## src/rtl/sort8_stream.sv

```systemverilog
// Streaming 8-element insertion sorter: fill 8 values, then drain them in sorted order.
// Define SORT8_STREAM_ASCENDING_EN for non-decreasing output (default is non-increasing).
module sort8_stream #(
    parameter int WIDTH = 8
) (
    input  logic             clk,
    input  logic             rst_n,
    input  logic             in_valid,
    input  logic [WIDTH-1:0] in_data,
    output logic             in_ready,
    output logic             out_valid,
    output logic [WIDTH-1:0] out_data,
    output logic             out_last,
    input  logic             out_ready,
    output logic             o_dbg_state
);

    // Handshakes: a transfer happens on a rising edge where valid and ready are
    // both high; ready never depends on valid, and valid/data hold until taken.
    typedef enum logic {
        ST_FILL  = 1'b0,
        ST_DRAIN = 1'b1
    } state_t;

    state_t           r_state;
    logic [3:0]       r_count;
    logic [WIDTH-1:0] r_slot [8];
    logic             r_in_ready;
    logic             r_out_valid;
    logic             r_out_last;

    logic             w_take_in;
    logic             w_take_out;
    logic [7:0]       w_before;
    logic [3:0]       w_k;
    logic [WIDTH-1:0] w_ins   [8];
    logic [WIDTH-1:0] w_shift [8];

    assign w_take_in  = in_valid && r_in_ready;
    assign w_take_out = r_out_valid && out_ready;

    // A stored slot stays ahead of the new value when it wins (or ties) the compare.
    always_comb begin
        w_before = '0;
        for (int i = 0; i < 8; i++) begin
`ifdef SORT8_STREAM_ASCENDING_EN
            w_before[i] = (4'(i) < r_count) && (r_slot[i] <= in_data);
`else
            w_before[i] = (4'(i) < r_count) && (r_slot[i] >= in_data);
`endif
        end
    end

    always_comb begin
        w_k = '0;
        for (int i = 0; i < 8; i++) begin
            w_k = w_k + 4'(w_before[i]);
        end
    end

    always_comb begin
        for (int i = 0; i < 8; i++) begin
            w_ins[i] = r_slot[i];
        end
        if (w_k == 4'd0) begin
            w_ins[0] = in_data;
        end
        for (int i = 1; i < 8; i++) begin
            if (4'(i) == w_k) begin
                w_ins[i] = in_data;
            end else if (4'(i) > w_k) begin
                w_ins[i] = r_slot[i-1];
            end
        end
    end

    always_comb begin
        for (int i = 0; i < 7; i++) begin
            w_shift[i] = r_slot[i+1];
        end
        w_shift[7] = '0;
    end

    always_ff @(posedge clk or negedge rst_n) begin
        if (!rst_n) begin
            r_state     <= ST_FILL;
            r_count     <= '0;
            r_in_ready  <= 1'b1;
            r_out_valid <= 1'b0;
            r_out_last  <= 1'b0;
            for (int i = 0; i < 8; i++) begin
                r_slot[i] <= '0;
            end
        end else begin
            case (r_state)
                ST_FILL: begin
                    if (w_take_in) begin
                        r_slot  <= w_ins;
                        r_count <= r_count + 4'd1;
                        if (r_count == 4'd7) begin
                            r_state     <= ST_DRAIN;
                            r_in_ready  <= 1'b0;
                            r_out_valid <= 1'b1;
                            r_out_last  <= 1'b0;
                        end
                    end
                end
                ST_DRAIN: begin
                    if (w_take_out) begin
                        r_slot  <= w_shift;
                        r_count <= r_count - 4'd1;
                        if (r_count == 4'd1) begin
                            r_state     <= ST_FILL;
                            r_in_ready  <= 1'b1;
                            r_out_valid <= 1'b0;
                            r_out_last  <= 1'b0;
                        end else begin
                            // Flag the final element as soon as it reaches slot 0.
                            r_out_last <= (r_count == 4'd2);
                        end
                    end
                end
                default: begin
                    r_state     <= ST_FILL;
                    r_count     <= '0;
                    r_in_ready  <= 1'b1;
                    r_out_valid <= 1'b0;
                    r_out_last  <= 1'b0;
                end
            endcase
        end
    end

    assign in_ready    = r_in_ready;
    assign out_valid   = r_out_valid;
    assign out_last    = r_out_last;
    assign out_data    = r_out_valid ? r_slot[0] : '0;
    assign o_dbg_state = r_state;

endmodule

```

## config.mk

```make
export PLATFORM = ihp-sg13g2
export DESIGN_NAME = sort8_stream
export DESIGN_NICKNAME = d
export VERILOG_FILES = /design/src/rtl/sort8_stream.sv
export SDC_FILE = /design/constraint.sdc
export NUM_CORES = 1
export LEC_CHECK = 0
export BUFFER_PORTS_ARGS = -buffer_cell sg13g2_buf_2
export CAP_MARGIN = 30
export CORE_MARGIN = 20
export CORE_UTILIZATION = 65
export DETAILED_ROUTE_END_ITERATION = 6
export GPL_TIMING_DRIVEN = 1
export HOLD_SLACK_MARGIN = 0.05
export PLACE_DENSITY = 0.95
export SYNTH_ARGS = -nofsm -noshare
export SYNTH_HDL_FRONTEND = slang
export SYNTH_SLANG_ARGS = --single-unit
```

## constraint.sdc

```tcl
create_clock -name clk -period 4.75 [get_ports clk]
set_input_delay 0.475 -clock clk [delete_from_list [all_inputs] [get_ports clk]]
set_output_delay 0.475 -clock clk [all_outputs]
set_load 0.03 [all_outputs]
```

## ihp-sg13g2_excerpts/config.mk

```make
# Excerpt of ihp-sg13g2/config.mk
# A value set with ?= is a default, which the design's own settings replace.
export DONT_USE_CELLS += \
sg13g2_lgcp_1 \
sg13g2_sighold \
sg13g2_slgcp_1 \
sg13g2_dfrbp_2
export IO_PLACER_V ?= Metal2
export IO_PLACER_H ?= Metal3
export CORE_MARGIN ?= 17.5
export PLACE_DENSITY ?= 0.65
export MIN_ROUTING_LAYER    ?= Metal2
export MAX_ROUTING_LAYER    ?= Metal5
```

## ihp-sg13g2_excerpts/tech.lef

```lef
# Excerpt of ihp-sg13g2/lef/sg13g2_tech.lef
LAYER Metal2
  TYPE ROUTING ;
  DIRECTION VERTICAL ;
  PITCH 0.48 ;
  WIDTH 0.20 ;
END Metal2
LAYER Metal3
  TYPE ROUTING ;
  DIRECTION HORIZONTAL ;
  PITCH 0.42 ;
  WIDTH 0.20 ;
END Metal3
LAYER Metal4
  TYPE ROUTING ;
  DIRECTION VERTICAL ;
  PITCH 0.48 ;
  WIDTH 0.20 ;
END Metal4
LAYER Metal5
  TYPE ROUTING ;
  DIRECTION HORIZONTAL ;
  PITCH 0.42 ;
  WIDTH 0.20 ;
END Metal5
# Excerpt of ihp-sg13g2/lef/sg13g2_stdcell.lef
SITE CoreSite
  CLASS CORE ;
  SIZE 0.48 BY 3.78 ;
END CoreSite
```

## ihp-sg13g2_excerpts/setRC.tcl

```tcl
# Excerpt of ihp-sg13g2/setRC.tcl
# kohm/um and pF/um, for estimates until the routed wires are extracted.
set_layer_rc -layer Metal2 -resistance 2.53519E-03 -capacitance 1.69121E-04
set_layer_rc -layer Metal3 -resistance 1.54329E-03 -capacitance 1.82832E-04
set_layer_rc -layer Metal4 -resistance 6.31424E-04 -capacitance 1.66454E-04
set_layer_rc -layer Metal5 -resistance 6.84051E-04 -capacitance 8.57431E-05
set_wire_rc -signal -resistance 2.07259E-03 -capacitance 1.73072E-04
set_wire_rc -clock -resistance 2.48603E-03 -capacitance 1.44812E-04
```

## ihp-sg13g2_excerpts/cells.lib

```liberty
/* Parts of the Liberty data used for synthesis and timing (excerpt, values as in the source). It
   holds, for a selection of cell families, the type with the most total area after synthesis (run
   1). It also covers part of the worst setup path after layout (run 1). Some of that path's arcs
   have their delay table, with only the index points near the path's slews and loads. Where several
   tables fit an arc's edges, the slowest sets its delay; tables that set no delay on this path are
   left out. Other cells, attributes and tables are omitted. */
/* ihp-sg13g2/lib/sg13g2_stdcell_typ_1p20V_25C.lib */
library (sg13g2_stdcell_typ_1p20V_25C) {
  delay_model : table_lookup;
  capacitive_load_unit (1,pf);
  leakage_power_unit : "1pW";
  time_unit : "1ns";
  voltage_unit : "1V";
  input_threshold_pct_fall : 50;
  input_threshold_pct_rise : 50;
  nom_temperature : 25;
  nom_voltage : 1.2;
  output_threshold_pct_fall : 50;
  output_threshold_pct_rise : 50;
  slew_lower_threshold_pct_fall : 20;
  slew_lower_threshold_pct_rise : 20;
  slew_upper_threshold_pct_fall : 80;
  slew_upper_threshold_pct_rise : 80;
  operating_conditions (sg13g2_stdcell_typ_1p20V_25C) {
    process : 1;
    temperature : 25;
    voltage : 1.2;
  }
  lu_table_template (TIMING_DELAY_7x7ds1) {
    variable_1 : input_net_transition;
    variable_2 : total_output_net_capacitance;
  }
  cell (sg13g2_a221oi_1) {
    area : 14.5152;
    cell_leakage_power : 157.856;
    pin (Y) {
      direction : "output";
      function : "!((A1*A2)+(B1*B2)+C1)";
      max_capacitance : 0.3;
      timing () {
        related_pin : "B1";
        timing_sense : negative_unate;
        timing_type : combinational;
        when : "(A1 * !A2 * B2 * !C1)";
        cell_rise (TIMING_DELAY_7x7ds1) {
          index_1 ("0.0186, 0.0966");
          index_2 ("0.001, 0.0234");
          values ( \
            "0.0954356, 0.296232", \
            "0.122105, 0.32595" \
          );
        }
      }
    }
    pin (A1) {
      direction : "input";
      capacitance : 0.00296655;
    }
    pin (A2) {
      direction : "input";
      capacitance : 0.00300247;
    }
    pin (B1) {
      direction : "input";
      capacitance : 0.00292453;
    }
    pin (B2) {
      direction : "input";
      capacitance : 0.00302059;
    }
    pin (C1) {
      direction : "input";
      capacitance : 0.0028559;
    }
  }
  cell (sg13g2_buf_1) {
    area : 7.2576;
    pin (X) {
      direction : "output";
      function : "A";
      max_capacitance : 0.3;
      timing () {
        related_pin : "A";
        timing_sense : positive_unate;
        timing_type : combinational;
        cell_fall (TIMING_DELAY_7x7ds1) {
          index_1 ("0.0186, 0.0966");
          index_2 ("0.039, 0.0648");
          values ( \
            "0.142774, 0.200168", \
            "0.177085, 0.234525" \
          );
        }
      }
    }
    pin (A) {
      direction : "input";
      capacitance : 0.00226339;
    }
  }
  cell (sg13g2_dfrbpq_1) {
    area : 48.9888;
    cell_leakage_power : 510.516;
    pin (Q) {
      direction : "output";
      function : "IQ";
      max_capacitance : 0.3;
    }
    pin (CLK) {
      direction : "input";
      capacitance : 0.00276968;
    }
    pin (D) {
      direction : "input";
      capacitance : 0.00141962;
    }
    pin (RESET_B) {
      direction : "input";
      capacitance : 0.00508666;
    }
    ff (IQ,IQN) {
      clear : "RESET_B'";
      clocked_on : "CLK";
      next_state : "D";
    }
  }
  cell (sg13g2_inv_4) {
    area : 10.8864;
    pin (Y) {
      direction : "output";
      function : "!(A)";
      max_capacitance : 1.2;
      timing () {
        related_pin : "A";
        timing_sense : negative_unate;
        timing_type : combinational;
        cell_rise (TIMING_DELAY_7x7ds1) {
          index_1 ("0.0966, 0.174, 0.3294");
          index_2 ("0.001, 0.0936, 0.156");
          values ( \
            "0.031066, 0.126824, 0.17191", \
            "0.0379709, 0.16034, 0.210845", \
            "0.0459545, 0.212193, 0.275806" \
          );
        }
      }
    }
    pin (A) {
      direction : "input";
      capacitance : 0.0112211;
    }
  }
  cell (sg13g2_mux2_1) {
    area : 18.144;
    cell_leakage_power : 246.339;
    pin (X) {
      direction : "output";
      function : "(!S*A0)+(S*A1)";
      max_capacitance : 0.3;
      timing () {
        related_pin : "S";
        timing_sense : negative_unate;
        timing_type : combinational;
        when : "(A0 * !A1)";
        cell_fall (TIMING_DELAY_7x7ds1) {
          index_1 ("0.174, 0.3294, 0.6408, 1.263, 2.5074");
          index_2 ("0.001, 0.0234, 0.039, 0.0648, 0.108");
          values ( \
            "0.193266, 0.259153, 0.295551, 0.353757, 0.450214", \
            "0.223782, 0.289763, 0.326061, 0.384371, 0.480781", \
            "0.268417, 0.334422, 0.370815, 0.429111, 0.525507", \
            "0.330238, 0.396961, 0.433315, 0.491585, 0.588106", \
            "0.412935, 0.481315, 0.517845, 0.576458, 0.672935" \
          );
        }
      }
    }
    pin (A0) {
      direction : "input";
      capacitance : 0.00278055;
    }
    pin (A1) {
      direction : "input";
      capacitance : 0.00288461;
    }
    pin (S) {
      direction : "input";
      capacitance : 0.00505031;
    }
  }
  cell (sg13g2_nand3_1) {
    area : 9.072;
    pin (Y) {
      direction : "output";
      function : "!(A*B*C)";
      max_capacitance : 0.3;
      timing () {
        related_pin : "B";
        timing_sense : negative_unate;
        timing_type : combinational;
        cell_fall (TIMING_DELAY_7x7ds1) {
          index_1 ("0.0186, 0.0966");
          index_2 ("0.001, 0.0234");
          values ( \
            "0.0533148, 0.188643", \
            "0.0793009, 0.223065" \
          );
        }
      }
    }
    pin (A) {
      direction : "input";
      capacitance : 0.00287977;
    }
    pin (B) {
      direction : "input";
      capacitance : 0.00300949;
    }
    pin (C) {
      direction : "input";
      capacitance : 0.00297917;
    }
  }
  cell (sg13g2_nor3_1) {
    area : 9.072;
    cell_leakage_power : 95.0841;
    pin (Y) {
      direction : "output";
      function : "!(A+B+C)";
      max_capacitance : 0.3;
    }
    pin (A) {
      direction : "input";
      capacitance : 0.00301098;
    }
    pin (B) {
      direction : "input";
      capacitance : 0.00302226;
    }
    pin (C) {
      direction : "input";
      capacitance : 0.00289876;
    }
  }
  cell (sg13g2_o21ai_1) {
    area : 9.072;
    pin (Y) {
      direction : "output";
      function : "!((A1+A2)*B1)";
      max_capacitance : 0.3;
      timing () {
        related_pin : "A1";
        timing_sense : negative_unate;
        timing_type : combinational;
        cell_fall (TIMING_DELAY_7x7ds1) {
          index_1 ("0.174, 0.3294, 0.6408");
          index_2 ("0.001, 0.0234");
          values ( \
            "0.089886, 0.206298", \
            "0.11147, 0.254549", \
            "0.137592, 0.328458" \
          );
        }
      }
    }
    pin (A1) {
      direction : "input";
      capacitance : 0.00337155;
    }
    pin (A2) {
      direction : "input";
      capacitance : 0.0033406;
    }
    pin (B1) {
      direction : "input";
      capacitance : 0.00320963;
    }
  }
}
```

==> After elaboration in Yosys (flattened, before gate mapping) <==
Cells that the tools add are included.
{ "op_classes": {"order_cmp": 23, "reduce_logical": 22, "n_bitwise": 1, "eq_ne": 22, "n_shift": 0, "n_mux": 40, "div_mod_pow": 0, "mul": 0, "addsub": 9} }
{ "op_table": {"columns": ["cell", "count"], "rows": [
  ["64-bit 2-to-1 mux", 2],
  ["8-bit 2-to-1 mux", 16],
  ["64-bit case mux with 2 select lines", 1],
  ["8-bit >= comparator", 8],
  ["3-bit AND reduction", 9],
  ["3-bit inequality test, second input constant", 7],
  ["4-bit by 1-bit adder with 4-bit output", 4],
  ["3-bit by 4-bit == test with 1-bit output, first input constant", 4],
  ["3-bit by 4-bit greater-than comparator with 1-bit output, first input constant", 4],
  ["3-bit by 4-bit less-than comparator with 1-bit output, first input constant", 4],
  ["1-bit 2-to-1 mux", 14],
  ["1-bit logical AND", 10],
  ["2-bit by 4-bit == test with 1-bit output, first input constant", 2],
  ["2-bit by 4-bit greater-than comparator with 1-bit output, first input constant", 2],
  ["1-bit by 4-bit less-than comparator with 1-bit output, first input constant", 2],
  ["2-bit by 4-bit less-than comparator with 1-bit output, first input constant", 2],
  ["4-bit 2-to-1 mux", 2],
  ["1-bit case mux with 2 select lines", 4],
  ["4-bit case mux with 2 select lines", 1],
  ["2-bit inequality test, second input constant", 3],
  ["3-bit by 1-bit adder with 4-bit output", 1],
  ["4-bit by 1-bit adder with 4-bit output, second input constant", 1],
  ["1-bit by 4-bit == test with 1-bit output, first input constant", 1],
  ["4-bit by 1-bit == test with 1-bit output, second input constant", 1],
  ["other kinds (11)", 12]
]} }
{ "word_totals": {"register_bits": 72, "mem_count": 0, "mem_bits_rw": 0, "input_bits": 12, "mem_bits_ro": 0, "wordCells": 130, "latchBits": 0} }

==> Longest topological paths before layout <==
Gate-level depths: netlist (run 1).
{ "logic_depth": {"word_depth": 14, "mapped_depth": 20} }

==> Worst setup path before layout (run 1) <==
OpenSTA, ideal clock, no wires.
{ "synth_timing": {"kind": "input to register", "from": "input in_data[1]", "to": "register r_slot[46] (netlist bit)", "path_stages": 16, "path_buffers": 3, "t_arrival_ps": 2579, "path_slack_ps": 2052, "cell_sequence": "buf_8 > nand3b_1 > a221oi_1 > nor4_2 > a21oi_2 > nor4_2 > a21oi_2 > o21ai_1 > mux2_1 > buf_8 > nand3_1 > a21oi_1 > buf_4 > mux2_1 > nor4_1 > mux2_1"} }
{ "synth_via": {"elab_chain_cells": 13, "word_cells_on_any_way": 30, "cone_classes": "add/sub (7); order compare (9); eq/ne (2); mux (3); reduce/logical (9)"} }
{ "synth_lines": {"columns": ["item", "line_no", "source"], "rows": [
  ["start, declared", "9", "input logic [WIDTH-1:0] in_data,"],
  ["8-bit >= comparator", "49", "w_before[i] = (4'(i) < r_count) && (r_slot[i] >= in_data);"],
  ["1-bit logical AND", "49", null],
  ["1-bit by 1-bit adder with 2-bit output", "57", "w_k = w_k + 4'(w_before[i]);"],
  ["2-bit by 1-bit adder with 3-bit output", "57", null],
  ["3-bit by 1-bit adder with 4-bit output", "57", null],
  ["4-bit by 1-bit adder with 4-bit output (3 in series)", "57", null],
  ["4-bit by 1-bit adder with 4-bit output (*)", "57", null],
  ["branches (longest 4 deep; another with 2-bit by 4-bit greater-than comparator with 1-bit output)", null, null],
  ["end signal, assigned", "98", "r_slot <= w_ins;"],
  ["end signal, assigned", "110", "r_slot <= w_shift;"],
  ["end, declared", "27", "logic [WIDTH-1:0] r_slot [8];"]
]} }
Mark *: on every way between the ends. The select of a mux whose other input is x is not followed.
A chain may end at the register's enable or synchronous reset.

==> Worst setup path in the final report (run 1) <==
{ "layout_timing": {"from": "input in_data[1]", "to": "register r_slot[58] (netlist bit)"} }
{ "layout_via": {"elab_chain_cells": 12, "word_cells_on_any_way": 26, "cone_classes": "add/sub (7); order compare (8); eq/ne (1); reduce/logical (10)"} }
{ "layout_lines": {"columns": ["item", "line_no", "source"], "rows": [
  ["8-bit >= comparator", "49", null],
  ["1-bit logical AND", "49", null],
  ["1-bit by 1-bit adder with 2-bit output", "57", null],
  ["2-bit by 1-bit adder with 3-bit output", "57", null],
  ["3-bit by 1-bit adder with 4-bit output", "57", null],
  ["4-bit by 1-bit adder with 4-bit output (3 in series)", "57", null],
  ["4-bit by 1-bit adder with 4-bit output (*)", "57", null],
  ["4-bit logical NOT (*)", "65", "if (w_k == 4'd0) begin"],
  ["2-bit inequality test (no source line) (*)", null, null],
  ["3-bit AND reduction (no source line) (*)", null, null]
]} }
Mark *: on every way between the ends. The rest lies on a longest branch, timed or not.

==> Use of the excerpt's cells after synthesis (run 1) <==
{ "synth_cell_usage": {"columns": ["cell", "count", "area_um2"], "rows": [
  ["dfrbpq_1", 72, 3527.2],
  ["mux2_1", 99, 1796.3],
  ["a221oi_1", 53, 769.3],
  ["nor3_1", 55, 499.0],
  ["o21ai_1", 52, 471.7],
  ["nand3_1", 32, 290.3],
  ["buf_1", 31, 225.0],
  ["inv_4", 3, 32.7],
  ["types not in the excerpt (31)", 441, 4441.0],
  ["all cells", 838, 12052.5]
]} }

==> Worst setup path after layout (run 1), arc by arc <==
With extracted wires. A load is pins plus wire; the timer also models wire resistance, so a delay can differ from the table's value at that load.
{ "layout_launch": {"kind": "input to register", "input_arrival_ns": 0.4750} }
{ "layout_arcs": {"columns": ["cell", "pins", "edge_in_out", "input_wire_delay_ns", "in_slew_ns", "fanout", "output_load_pF", "cell_delay_ns", "t_out_ns"], "rows": [
  ["buf_2", "A to X", "fall to fall", 0.0000, 0.0001, 2, 0.0072, 0.0607, 0.5357],
  ["buf_1", "A to X", "fall to fall", 0.0001, 0.0235, 8, 0.0496, 0.1680, 0.7037],
  ["inv_4", "A to Y", "fall to rise", 0.0004, 0.1577, 6, 0.0228, 0.0638, 0.7679],
  ["buf_1", "A to X", "rise to rise", 0.0002, 0.0512, 8, 0.0421, 0.1814, 0.9496],
  ["o21ai_1", "B1 to Y", "rise to fall", 0.0009, 0.1767, 1, 0.0038, 0.0798, 1.0303],
  ["a221oi_1", "B1 to Y", "fall to rise", 0.0000, 0.0602, 1, 0.0100, 0.1907, 1.2210],
  ["o21ai_1", "A1 to Y", "rise to fall", 0.0002, 0.1872, 2, 0.0159, 0.1706, 1.3918],
  ["a221oi_1", "B2 to Y", "fall to rise", 0.0003, 0.1250, 5, 0.0259, 0.3692, 1.7612],
  ["xnor2_1", "B to Y", "rise to rise", 0.0003, 0.3759, 2, 0.0117, 0.2184, 1.9800],
  ["xor2_1", "B to X", "rise to rise", 0.0001, 0.1752, 5, 0.0278, 0.2834, 2.2635],
  ["mux2_1", "S to X", "rise to fall", 0.0002, 0.2821, 7, 0.0427, 0.3244, 2.5882],
  ["a22oi_1", "B2 to Y", "fall to rise", 0.0006, 0.1453, 2, 0.0071, 0.1286, 2.7174],
  ["a21o_1", "A2 to X", "rise to rise", 0.0000, 0.1299, 2, 0.0075, 0.1490, 2.8665],
  ["nand3_1", "B to Y", "rise to fall", 0.0001, 0.0454, 2, 0.0141, 0.1431, 3.0097],
  ["a22oi_1", "B1 to Y", "fall to rise", 0.0003, 0.1496, 8, 0.0754, 0.5486, 3.5586],
  ["mux2_1", "S to X", "rise to fall", 0.0022, 0.6447, 1, 0.0052, 0.2811, 3.8420]
]} }
{ "layout_capture": {"t_arrival_ns": 3.8421, "required_time_ns": 4.9603, "path_slack_ns": 1.1182} }

==> results.md, run 1 <==
* CTS tree: built
* Drt first pass iters at 5
* Post-CTS setup buffer count at 0
* Max-fanout violation count at 1
* Remaining antenna violation count after routing at 0
* Crit Path Class: input port to flip-flop
* Pre-CTS WS at 0.904 ns
* Crit share post-route at 76.5%
* Layout cell share with drive strength beyond 1 at 8.00%
* Via count at 6664
* # diodes at 0
* H-tree depth at 4
* Clock Pin Slew Worst Setup and Hold Paths at 0.03 ns
* PortBufs at 23
* Min-Delay Path Class: flip-flop to flip-flop
* # Taps at 0
* Top cell type by total area after synthesis: dfrbpq_1
* Worst skew pair latency at 0.34 ns
* Setup_tns at 0 ns
* Core region area at 18000 um^2
* Pin count of the biggest net entering global routing at 17
* First DRT Iteration DRCs at 671
* Clk_skew at 0.00629 ns
* Area share of the largest cell type after synthesis at 29.3%
* Die extent in x at 176 um
* Routability Congestion at 0.508
* Commonest non-fill, non-tap cell in the layout: mux2_1
* Final #Nets at 869
* Clock period minus worst slack at 3.63 ns
* Worst Max-Slew Pin Slew at 0.645 ns
* Failing checks: fanout limit
* Synth Register Bits at 72
* Via-to-Cell Ratio at 7.72
* Vias in the first global route at 6163
* Antenna violations before repair at 0
* Endpoints failing setup at 0
* Initial Utilization at 67.1%
* Library cells used by synthesis at 39
* Layout area overhead at 0.271%
* Final Hold Viols at 0
* Synthesis Warnings at 1
* Total global-route track usage at 11.1%
* Clk buf depth at 2
* Max_slew headroom at 74.3%
* Register area share after synthesis at 29.3%
* Worst setup EP type: flip-flop
* CP required at 4.96 ns
* Syn Nets at 850
* Crit path DAT at 3.84 ns
* Average size of a mapped cell at 14.4 um^2
* Critical path peak fanout at 8
* Outcome: finished with violations
* Area contributors post-synth: dfrbpq_1, mux2_1, a221oi_1
* Avg WL per Cell at 29.9 um
* Most frequent cells in the layout: mux2_1, dfrbpq_1, buf_1
* Grt ovf at 0
* Flop2flop setup slack at 1.35 ns
* Hold_buf cts at 0
* Post-Syn Instances at 838
* Row count at 35
* MaxCap Viol Count at 0
* RSZ-0062 raised after global routing: no
* Most used flip-flop cell after synthesis: dfrbpq_1
* Setup WS post-layout at 1.12 ns
* Drt drc at 0
* # IOs at 24
* Root Buffer: buf_4
* First-pass GRT wire length at 40500 um
* Final Hold Slack at 0.314 ns
* Die ar. at 31000 um^2
* Worst setup SP type: input port
* Post-CTS Resized at 0
* Max Slew Vio Count at 0
* Max frequency at 275 MHz
* Clock sink count at 72
* Die height at 176 um
* CTS Buf Count at 17
* WL final at 25800 um
* DP HPWL at 19500 um
* Synth Cell Area at 12100 um^2
## through the flow
step	util [%]	cell area, um^2	instances
3_3_place_gp	64.8	11700	838
2_1_floorplan	-	12100	838
4_1_cts	67.2	12100	863
5_1_grt	67.2	12100	863
6_report	67.2	12100	863
3_5_place_dp	64.8	11700	838
## layer usage
layer   up-vias  GRT usage, %  wire, um
Metal2     3065          28.5     12100
Metal4       14          1.11      2780
Metal1     3092             -         -
Metal3      493          16.4     10900
Metal5        -             0        71
## cells in the mapped netlist (3+ instances only)
cell type and n:
and3_1 7, nor2_2 5, buf_1 31, or2_1 5, inv_4 3, nor2_1 65, xnor2_1 7, buf_8 13
a22oi_1 16, or3_1 6, inv_1 44, a21o_1 28, dfrbpq_1 72, nand3b_1 6, xor2_1 3, a21oi_1 38
nor2b_1 22, buf_4 20, and2_1 14, buf_2 27, nor4_1 13, o21ai_1 52, nand2_2 5, nand2_1 30
mux2_1 99, nand4_1 13, a21oi_2 5, a221oi_1 53, nand2b_1 35, nor3_1 55, nor4_2 3, nor3_2 3
nand3_1 32
## kinds of logic after synthesis
group / count (synthesis) / share of synthesized area, %
multiplexers: 100 / 15.1
AND/OR/NAND/NOR: 324 / 24.8
XOR/XNOR: 10 / 1.20
buffers and inverters: 140 / 11.5
AO/OA/AOI/OAI: 192 / 18.2
flip-flops: 72 / 29.3
## worst max-delay path: stages
cell	delay, ns
buf_2	0.06
buf_1	0.17
inv_4	0.06
buf_1	0.18
o21ai_1	0.08
a221oi_1	0.19
o21ai_1	0.17
a221oi_1	0.37
xnor2_1	0.22
xor2_1	0.28
mux2_1	0.32
a22oi_1	0.13
a21o_1	0.15
nand3_1	0.14
a22oi_1	0.55
mux2_1	0.28
## flip-flops by register name, indices dropped and copies added (netlist names)
| register | cells |
|---|---|
| r_count | 4 |
| out_valid | 1 |
| o_dbg_state | 1 |
| r_slot | 64 |
| out_last | 1 |
| in_ready | 1 |
## final cells by class
cell class              count  area (um^2)
flip-flops and latches     72         3530
inverters                  48          279
clock inverters             8         43.5
clock buffers              17          392
multi-input cells         626         7130
repair buffers             92          709
fillers                   862         5890
## worst paths after layout
kind                                  startpoint                     end  cells after the start
max                                   in_data[1]  r_slot[58]$_DFFE_PN0P_                     16
min reg2reg                 out_last$_DFFE_PN0P_    out_last$_DFFE_PN0P_                      1
max in group asynchronous                  rst_n   r_slot[8]$_DFFE_PN0P_                      5
max reg2reg                r_slot[8]$_DFFE_PN0P_  r_slot[58]$_DFFE_PN0P_                     13
min in group asynchronous                  rst_n    in_ready$_DFFE_PN1P_                      1
min                         out_last$_DFFE_PN0P_    out_last$_DFFE_PN0P_                      1
Power of run 1 is left out: the tool's default activity adds up to more than one toggle a clock period on the data nets, which glitch-free logic cannot reach.
==> inputs of run 2 (changes only) <==
--- a/config.mk
+++ b/config.mk
@@ -8,11 +8,11 @@
 export BUFFER_PORTS_ARGS = -buffer_cell sg13g2_buf_2
 export CAP_MARGIN = 30
 export CORE_MARGIN = 20
-export CORE_UTILIZATION = 65
+export CORE_UTILIZATION = 64
 export DETAILED_ROUTE_END_ITERATION = 6
 export GPL_TIMING_DRIVEN = 1
 export HOLD_SLACK_MARGIN = 0.05
-export PLACE_DENSITY = 0.95
+export PLACE_DENSITY = 0.94
 export SYNTH_ARGS = -nofsm -noshare
 export SYNTH_HDL_FRONTEND = slang
 export SYNTH_SLANG_ARGS = --single-unit
==> constraint.sdc (replaced) <==
create_clock -name clk -period 3.5 [get_ports clk]
set_input_delay 0.35 -clock clk [delete_from_list [all_inputs] [get_ports clk]]
set_output_delay 0.35 -clock clk [all_outputs]
set_load 0.03 [all_outputs]
==> run 2 against run 1 <==
Sequential share of layout area down 0.23 points. Clock skew down 0.0020 ns. Non-clock buffer count up 13. Final area up 0.81%. Flip-flop and latch count unchanged. The flow still finishes with violations (fanout limit). Wire length up 4.7%. Via count up 1.6%. Worst setup slack worse by 0.73 ns.
==> results.md, run 2 (synthesized netlist as in run 1, its figures left out) <==
* Outcome: finished with violations
* Failing checks: fanout limit
* Endpoints failing setup at 0 (unchanged)
* Crit path DAT at 3.32 ns (-0.52 ns)
* Avg WL per Cell at 30.8 um (+3.1%)
* Critical path peak fanout at 8 (unchanged)
* Worst setup SP type: flip-flop
* Final cell count without fillers at 876 (+1.5%)
* Final Hold Viols at 0 (unchanged)
* Max Slew Vio Count at 0 (unchanged)
* Post-DP Area at 11700 um^2 (+0.84%)
* Hold_buf cts at 0 (unchanged)
* RSZ-0062 raised after global routing: no
* Layout cell share with drive strength beyond 1 at 8.11% (+0.11 points)
* DP HPWL at 20400 um (+4.4%)
* Final Util at 67.3% (+0.069 points)
* CTS tree: built
* Drt drc at 0 (unchanged)
* Setup_tns at 0 ns (unchanged)
* Clk_skew at 0.00426 ns (-0.00203 ns)
* CTS Buf Count at 17 (unchanged)
* Reg-to-Reg End: r_slot[42]$_DFFE_PN0P_
* PortBufs at 23 (unchanged)
* Worst skew pair latency at 0.34 ns (about the same)
* CP required at 3.72 ns (-1.24 ns)
* FF-to-FF Start: r_slot[48]$_DFFE_PN0P_
* H-tree depth at 4 (unchanged)
* Grt ovf at 0 (unchanged)
* Flop2flop setup slack at 0.39 ns (-0.96 ns)
* Biggest regs: r_slot x64, r_count x4
* Die ar. at 31400 um^2 (+1.2%)
* First DRT Iteration DRCs at 779 (+16%)
* Routability Congestion at 0.506 (-0.39%)
* Most frequent cells in the layout: mux2_1, buf_1, dfrbpq_1
* Die extent in x at 177 um (+0.60%)
* MaxCap Viol Count at 0 (unchanged)
* Reg2reg path depth at 14 (+1)
* Vias in the first global route at 6380 (+3.5%)
* Antenna violations before repair at 0 (unchanged)
* Initial Utilization at 66.6% (-0.47 points)
* Max FFs per register at 64 (unchanged)
* Max_slew headroom at 78.8% (+4.5 points)
* Row count at 35 (unchanged)
* Placed cells at 851 (+1.6%)
* Layout area overhead at 1.08%
* Max-fanout violation count at 1 (unchanged)
* Commonest non-fill, non-tap cell in the layout: mux2_1
* Clock sink count at 72 (unchanged)
* # IOs at 24 (unchanged)
* Worst Max-Slew Pin Slew at 0.532 ns (-0.112 ns)
* Core region area at 18100 um^2 (+0.71%)
* Clock Pin Slew Worst Setup and Hold Paths at 0.04 ns (about the same)
* Crit share post-route at 88.8%
* Clk buf depth at 2 (unchanged)
* # diodes at 0 (unchanged)
* Worst setup EP type: flip-flop
* Final #Nets at 882 (+1.5%)
* Total global-route track usage at 11.7% (+0.55 points)
* Crit Path Class: flip-flop to flip-flop
* WL final at 27000 um (+4.7%)
* Post-CTS Resized at 0 (unchanged)
* Biggest register: r_slot
* Max frequency at 322 MHz
* Pin count of the biggest net entering global routing at 17 (unchanged)
* # Taps at 0 (unchanged)
* Root Buffer: buf_4
* WL Metal3 at 11600 um (+7.0%)
* Remaining antenna violation count after routing at 0 (unchanged)
* Routed wl Metal4 at 3310 um (+19%)
* First-pass GRT wire length at 42300 um (+4.4%)
* Final instance area at 12200 um^2 (+0.81%)
* Wl on Metal2 at 12000 um (-0.57%)
* Drt first pass iters at 5 (unchanged)
* Via-to-Cell Ratio at 7.73 (about the same)
* Clock period minus worst slack at 3.11 ns
* Die height at 177 um (+0.60%)
* Via count at 6768 (+1.6%)
* Post-CTS setup buffer count at 0 (unchanged)
* Min-Delay Path Class: input port to asynchronous set/reset pin
## run 2: cell count changes in the layout (fill, tap and decap cells not counted)
cell	previous run	this run
buf_1	69	80
buf_2	23	25
## run 2: area by class of cell
| class | count | area, um^2 |
|---|---|---|
| clock inverter | 8 | 43.5 |
| clock buffer | 17 | 392 |
| multi-input combinational | 626 | 7130 |
| timing repair buffer | 105 | 807 |
| sequential | 72 | 3530 |
| fill | 892 | 5910 |
| inverter | 48 | 279 |
## run 2: worst max path at each step
stage	depth (start not counted)	to	startpoint
2_1_floorplan	16	r_slot[46]$_DFFE_PN0P_	in_data[1]
3_3_place_gp	16	r_slot[41]$_DFFE_PN0P_	in_data[1]
3_5_place_dp	16	r_slot[41]$_DFFE_PN0P_	in_data[0]
4_1_cts	14	r_slot[41]$_DFFE_PN0P_	r_slot[48]$_DFFE_PN0P_
5_1_grt	14	r_slot[42]$_DFFE_PN0P_	r_slot[8]$_DFFE_PN0P_
6_report	14	r_slot[42]$_DFFE_PN0P_	r_slot[48]$_DFFE_PN0P_
## run 2: worst max-delay path: stages, from the launching register on
cell	delay, ns
dfrbpq_1	0.25
nand3b_1	0.15
a221oi_1	0.11
nor4_2	0.28
a21oi_2	0.12
nor4_2	0.35
nand3_1	0.30
a21oi_1	0.13
mux2_1	0.20
a22oi_1	0.22
a21oi_1	0.10
buf_1	0.25
mux2_1	0.23
nor4_1	0.18
mux2_1	0.13
## run 2: through the flow
step	hold slack, ns	worst slack [ns]
after floorplan	0.291	0.927
after global placement	0.299	0.240
after detailed placement	0.316	0.136
after CTS	0.275	0.448
after global routing	0.266	0.203
final	0.277	0.393
## run 2: layer usage
metal	vias to the layer above	GRT usage (%)	share of wire [%]
Metal1	3132	-	-
Metal2	3078	29.3	44
Metal3	548	17.8	43
Metal4	10	1.07	12
Metal5	-	0	0.18
Power of run 2 is left out for the same reason.
==> inputs of run 3 (changes only) <==
--- a/config.mk
+++ b/config.mk
@@ -8,11 +8,12 @@
 export BUFFER_PORTS_ARGS = -buffer_cell sg13g2_buf_2
 export CAP_MARGIN = 30
 export CORE_MARGIN = 20
-export CORE_UTILIZATION = 64
+export CORE_UTILIZATION = 58
+export CTS_CLUSTER_SIZE = 7
 export DETAILED_ROUTE_END_ITERATION = 6
 export GPL_TIMING_DRIVEN = 1
 export HOLD_SLACK_MARGIN = 0.05
-export PLACE_DENSITY = 0.94
+export PLACE_DENSITY = 0.9
 export SYNTH_ARGS = -nofsm -noshare
 export SYNTH_HDL_FRONTEND = slang
 export SYNTH_SLANG_ARGS = --single-unit
==> constraint.sdc (replaced) <==
create_clock -name clk -period 2.75 [get_ports clk]
set_input_delay 0.275 -clock clk [delete_from_list [all_inputs] [get_ports clk]]
set_output_delay 0.275 -clock clk [all_outputs]
set_load 0.03 [all_outputs]
==> run 3 against run 2 <==
The run ends with fanout limit, setup timing unresolved. Wire length increased by 6.7%. Flip-flop and latch count did not move. Via count is 4.3% higher. Worst setup slack worse by 0.48 ns. First-iteration DRC count increased by 16%. Final area rose by 11%. Critical endpoint is now r_slot[1]$_DFFE_PN0P_.
==> results.md, run 3 (synthesized netlist as in run 1, its figures left out) <==
* Endpoints failing setup at 17 (+17)
* Max incr delay on CP at 0.26 ns (-0.09 ns)
* Post-DP Area at 12400 um^2 (+5.5%)
* CTS tree: built
* Clock Pin Slew Worst Setup and Hold Paths at 0.03 ns (about the same)
* Critical path peak fanout at 8 (unchanged)
* Layout cell share with drive strength beyond 1 at 14.3% (+6.2 points)
* Slowest stage cell, crit path: a221oi_1
* Most numerous cell on the critical path: a221oi_1
* Worst setup SP type: flip-flop
* Row count at 37 (+5.7%)
* Layout area overhead at 12.5%
* Routability Congestion at 0.484 (-4.2%)
* Die height at 184 um (+3.9%)
* Clk_skew at 0.00636 ns (+0.00210 ns)
* Setup WS post-layout at -0.0863 ns (-0.479 ns)
* Via-to-Cell Ratio at 7.38 (-4.4%)
* Avg WL per Cell at 30.1 um (-2.2%)
* # diodes at 0 (unchanged)
* Crit path DAT at 3.02 ns (-0.30 ns)
* Antenna violations before repair at 0 (unchanged)
* Outcome: finished with violations
* Clock sink count at 72 (unchanged)
* Max FFs per register at 64 (unchanged)
* Grt Metal3 use at 16.4% (-1.4 points)
* Drt drc at 0 (unchanged)
* PortBufs at 23 (unchanged)
* Clock period minus worst slack at 2.84 ns (-0.271 ns)
* Core region area at 20100 um^2 (+11%)
* Final Util at 67.6% (+0.24 points)
* First-pass GRT wire length at 44100 um (+4.3%)
* DP HPWL at 21100 um (+3.5%)
* Final Hold Viols at 0 (unchanged)
* Worst setup EP type: flip-flop
* Flop2flop setup slack at -0.09 ns (-0.48 ns)
* Grt ovf at 0 (unchanged)
* MaxCap Viol Count at 0 (unchanged)
* Biggest register: r_slot
* Via count at 7058 (+4.3%)
* Area of the multi-input gates at 7220 um^2 (+1.2%)
* Remaining antenna violation count after routing at 0 (unchanged)
* H-tree depth at 4 (unchanged)
* RSZ-0062 raised after global routing: yes
* Most frequent cells in the layout: buf_1, mux2_1, dfrbpq_1
* Crit Path Class: flip-flop to flip-flop
* Final cell count without fillers at 956 (+9.1%)
* Failing checks: fanout limit, setup timing
* WL final at 28800 um (+6.7%)
* Max frequency at 353 MHz (+9.6%)
* Reg2reg path depth at 16 (+2)
* Clk buf depth at 2 (unchanged)
* Final Hold Slack at 0.225 ns (-0.0521 ns)
* FF-to-FF Start: r_slot[56]$_DFFE_PN0P_
* Initial Utilization at 60.0% (-6.5 points)
* Crit share post-route at 103% (+14 points)
* # Taps at 0 (unchanged)
* CP Launch Point: r_slot[56]$_DFFE_PN0P_
* Crit path to: r_slot[1]$_DFFE_PN0P_
* Metal4 GRT Util at 0.737% (-0.34 points)
* Max-fanout violation count at 1 (unchanged)
* Die extent in x at 184 um (+3.9%)
* Max Slew Vio Count at 0 (unchanged)
* Worst skew pair latency at 0.29 ns (-0.05 ns)
* Final instance area at 13600 um^2 (+11%)
* Die ar. at 33900 um^2 (+8.0%)
* FILL cells at 896 (+0.45%)
* Max_slew headroom at 85.7% (+6.9 points)
* Final #Nets at 962 (+9.1%)
* Drt first pass iters at 5 (unchanged)
* CP cell instances: nand2b_2 -> a22oi_1 -> a221oi_1 -> o21ai_1 -> a221oi_1 -> xnor2_1 -> xor2_1 -> buf_2 -> mux2_2 -> buf_1 -> nor2_2 -> o21ai_1 -> a221oi_1 -> buf_8 -> mux2_1 -> a21o_1
* CTS Buf Count at 17 (unchanged)
* Metal2 usage at 29.3% (+0.056 points)
* CP required at 2.93 ns (-0.79 ns)
* Worst Max-Slew Pin Slew at 0.359 ns (-0.174 ns)
* Root Buffer: buf_8
* Vias in the first global route at 6628 (+3.9%)
* # IOs at 24 (unchanged)
* Total global-route track usage at 11.2% (-0.46 points)
* Register area at 3530 um^2 (+0.10%)
* Min-Delay Path Class: input port to asynchronous set/reset pin
* Placed cells at 899 (+5.6%)
* First DRT Iteration DRCs at 902 (+16%)
* Commonest non-fill, non-tap cell in the layout: buf_1
* Pin count of the biggest net entering global routing at 17 (unchanged)
* GRT Max-Usage Layer: Metal2
* Biggest regs: r_slot x64, r_count x4
* Reg-to-Reg End: r_slot[1]$_DFFE_PN0P_
## run 3: cell types whose count changed in the layout (fill, tap and decap cells not counted), moves of 4 or more
cell,before,now
buf_4,1,8
nor3_2,3,7
buf_2,25,51
nor3_1,55,51
buf_16,0,16
buf_1,80,111
## run 3: metrics by stage
step	setup slack, ns	setup TNS [ns]
after floorplan	0.252	0
after global placement	-0.110	-3.28
after detailed placement	-0.176	-6.34
after CTS	0.00815	0
after global routing	-0.173	-4.79
final	-0.0863	-0.753
## run 3: worst min path at each step
stage	endpoint	slack, ns
after floorplan	in_ready$_DFFE_PN1P_	0.29
after global placement	in_ready$_DFFE_PN1P_	0.30
after detailed placement	r_slot[41]$_DFFE_PN0P_	0.32
after CTS	r_slot[15]$_DFFE_PN0P_	0.22
after global routing	r_slot[15]$_DFFE_PN0P_	0.22
final	r_slot[15]$_DFFE_PN0P_	0.23
## run 3: timing repair
| action | in CTS | in global routing |
|---|---|---|
| setup buffers | 3 | 31 |
| cloned | 0 | 0 |
| pin swaps | 6 | 36 |
| setup endpoints to repair | 35 | 64 |
| resized for setup | 1 | 26 |
| hold buffers | 0 | 0 |
## run 3: routing by layer
layer / vias to the layer above / wire [um]
Metal5: - / 14
Metal2: 3259 / 13800
Metal3: 518 / 11900
Metal1: 3278 / -
Metal4: 3 / 3080
## run 3: area by class of cell
type	count	share of cell area, %
inverters	48	2.06
repair buffers	185	12.8
clock inverters	8	0.321
flip-flops and latches	72	26.0
clock buffers	17	5.53
multi-input cells	626	53.2
## run 3: worst max-delay path: cells and delay by family (launching register included)
kind	cells	cell delay, ns
simple gates	2	0.19
flops	1	0.19
compound gates	7	1.16
buf+inv	3	0.39
xor+xnor	2	0.41
mux	2	0.37
Power of run 3 is left out for the same reason.
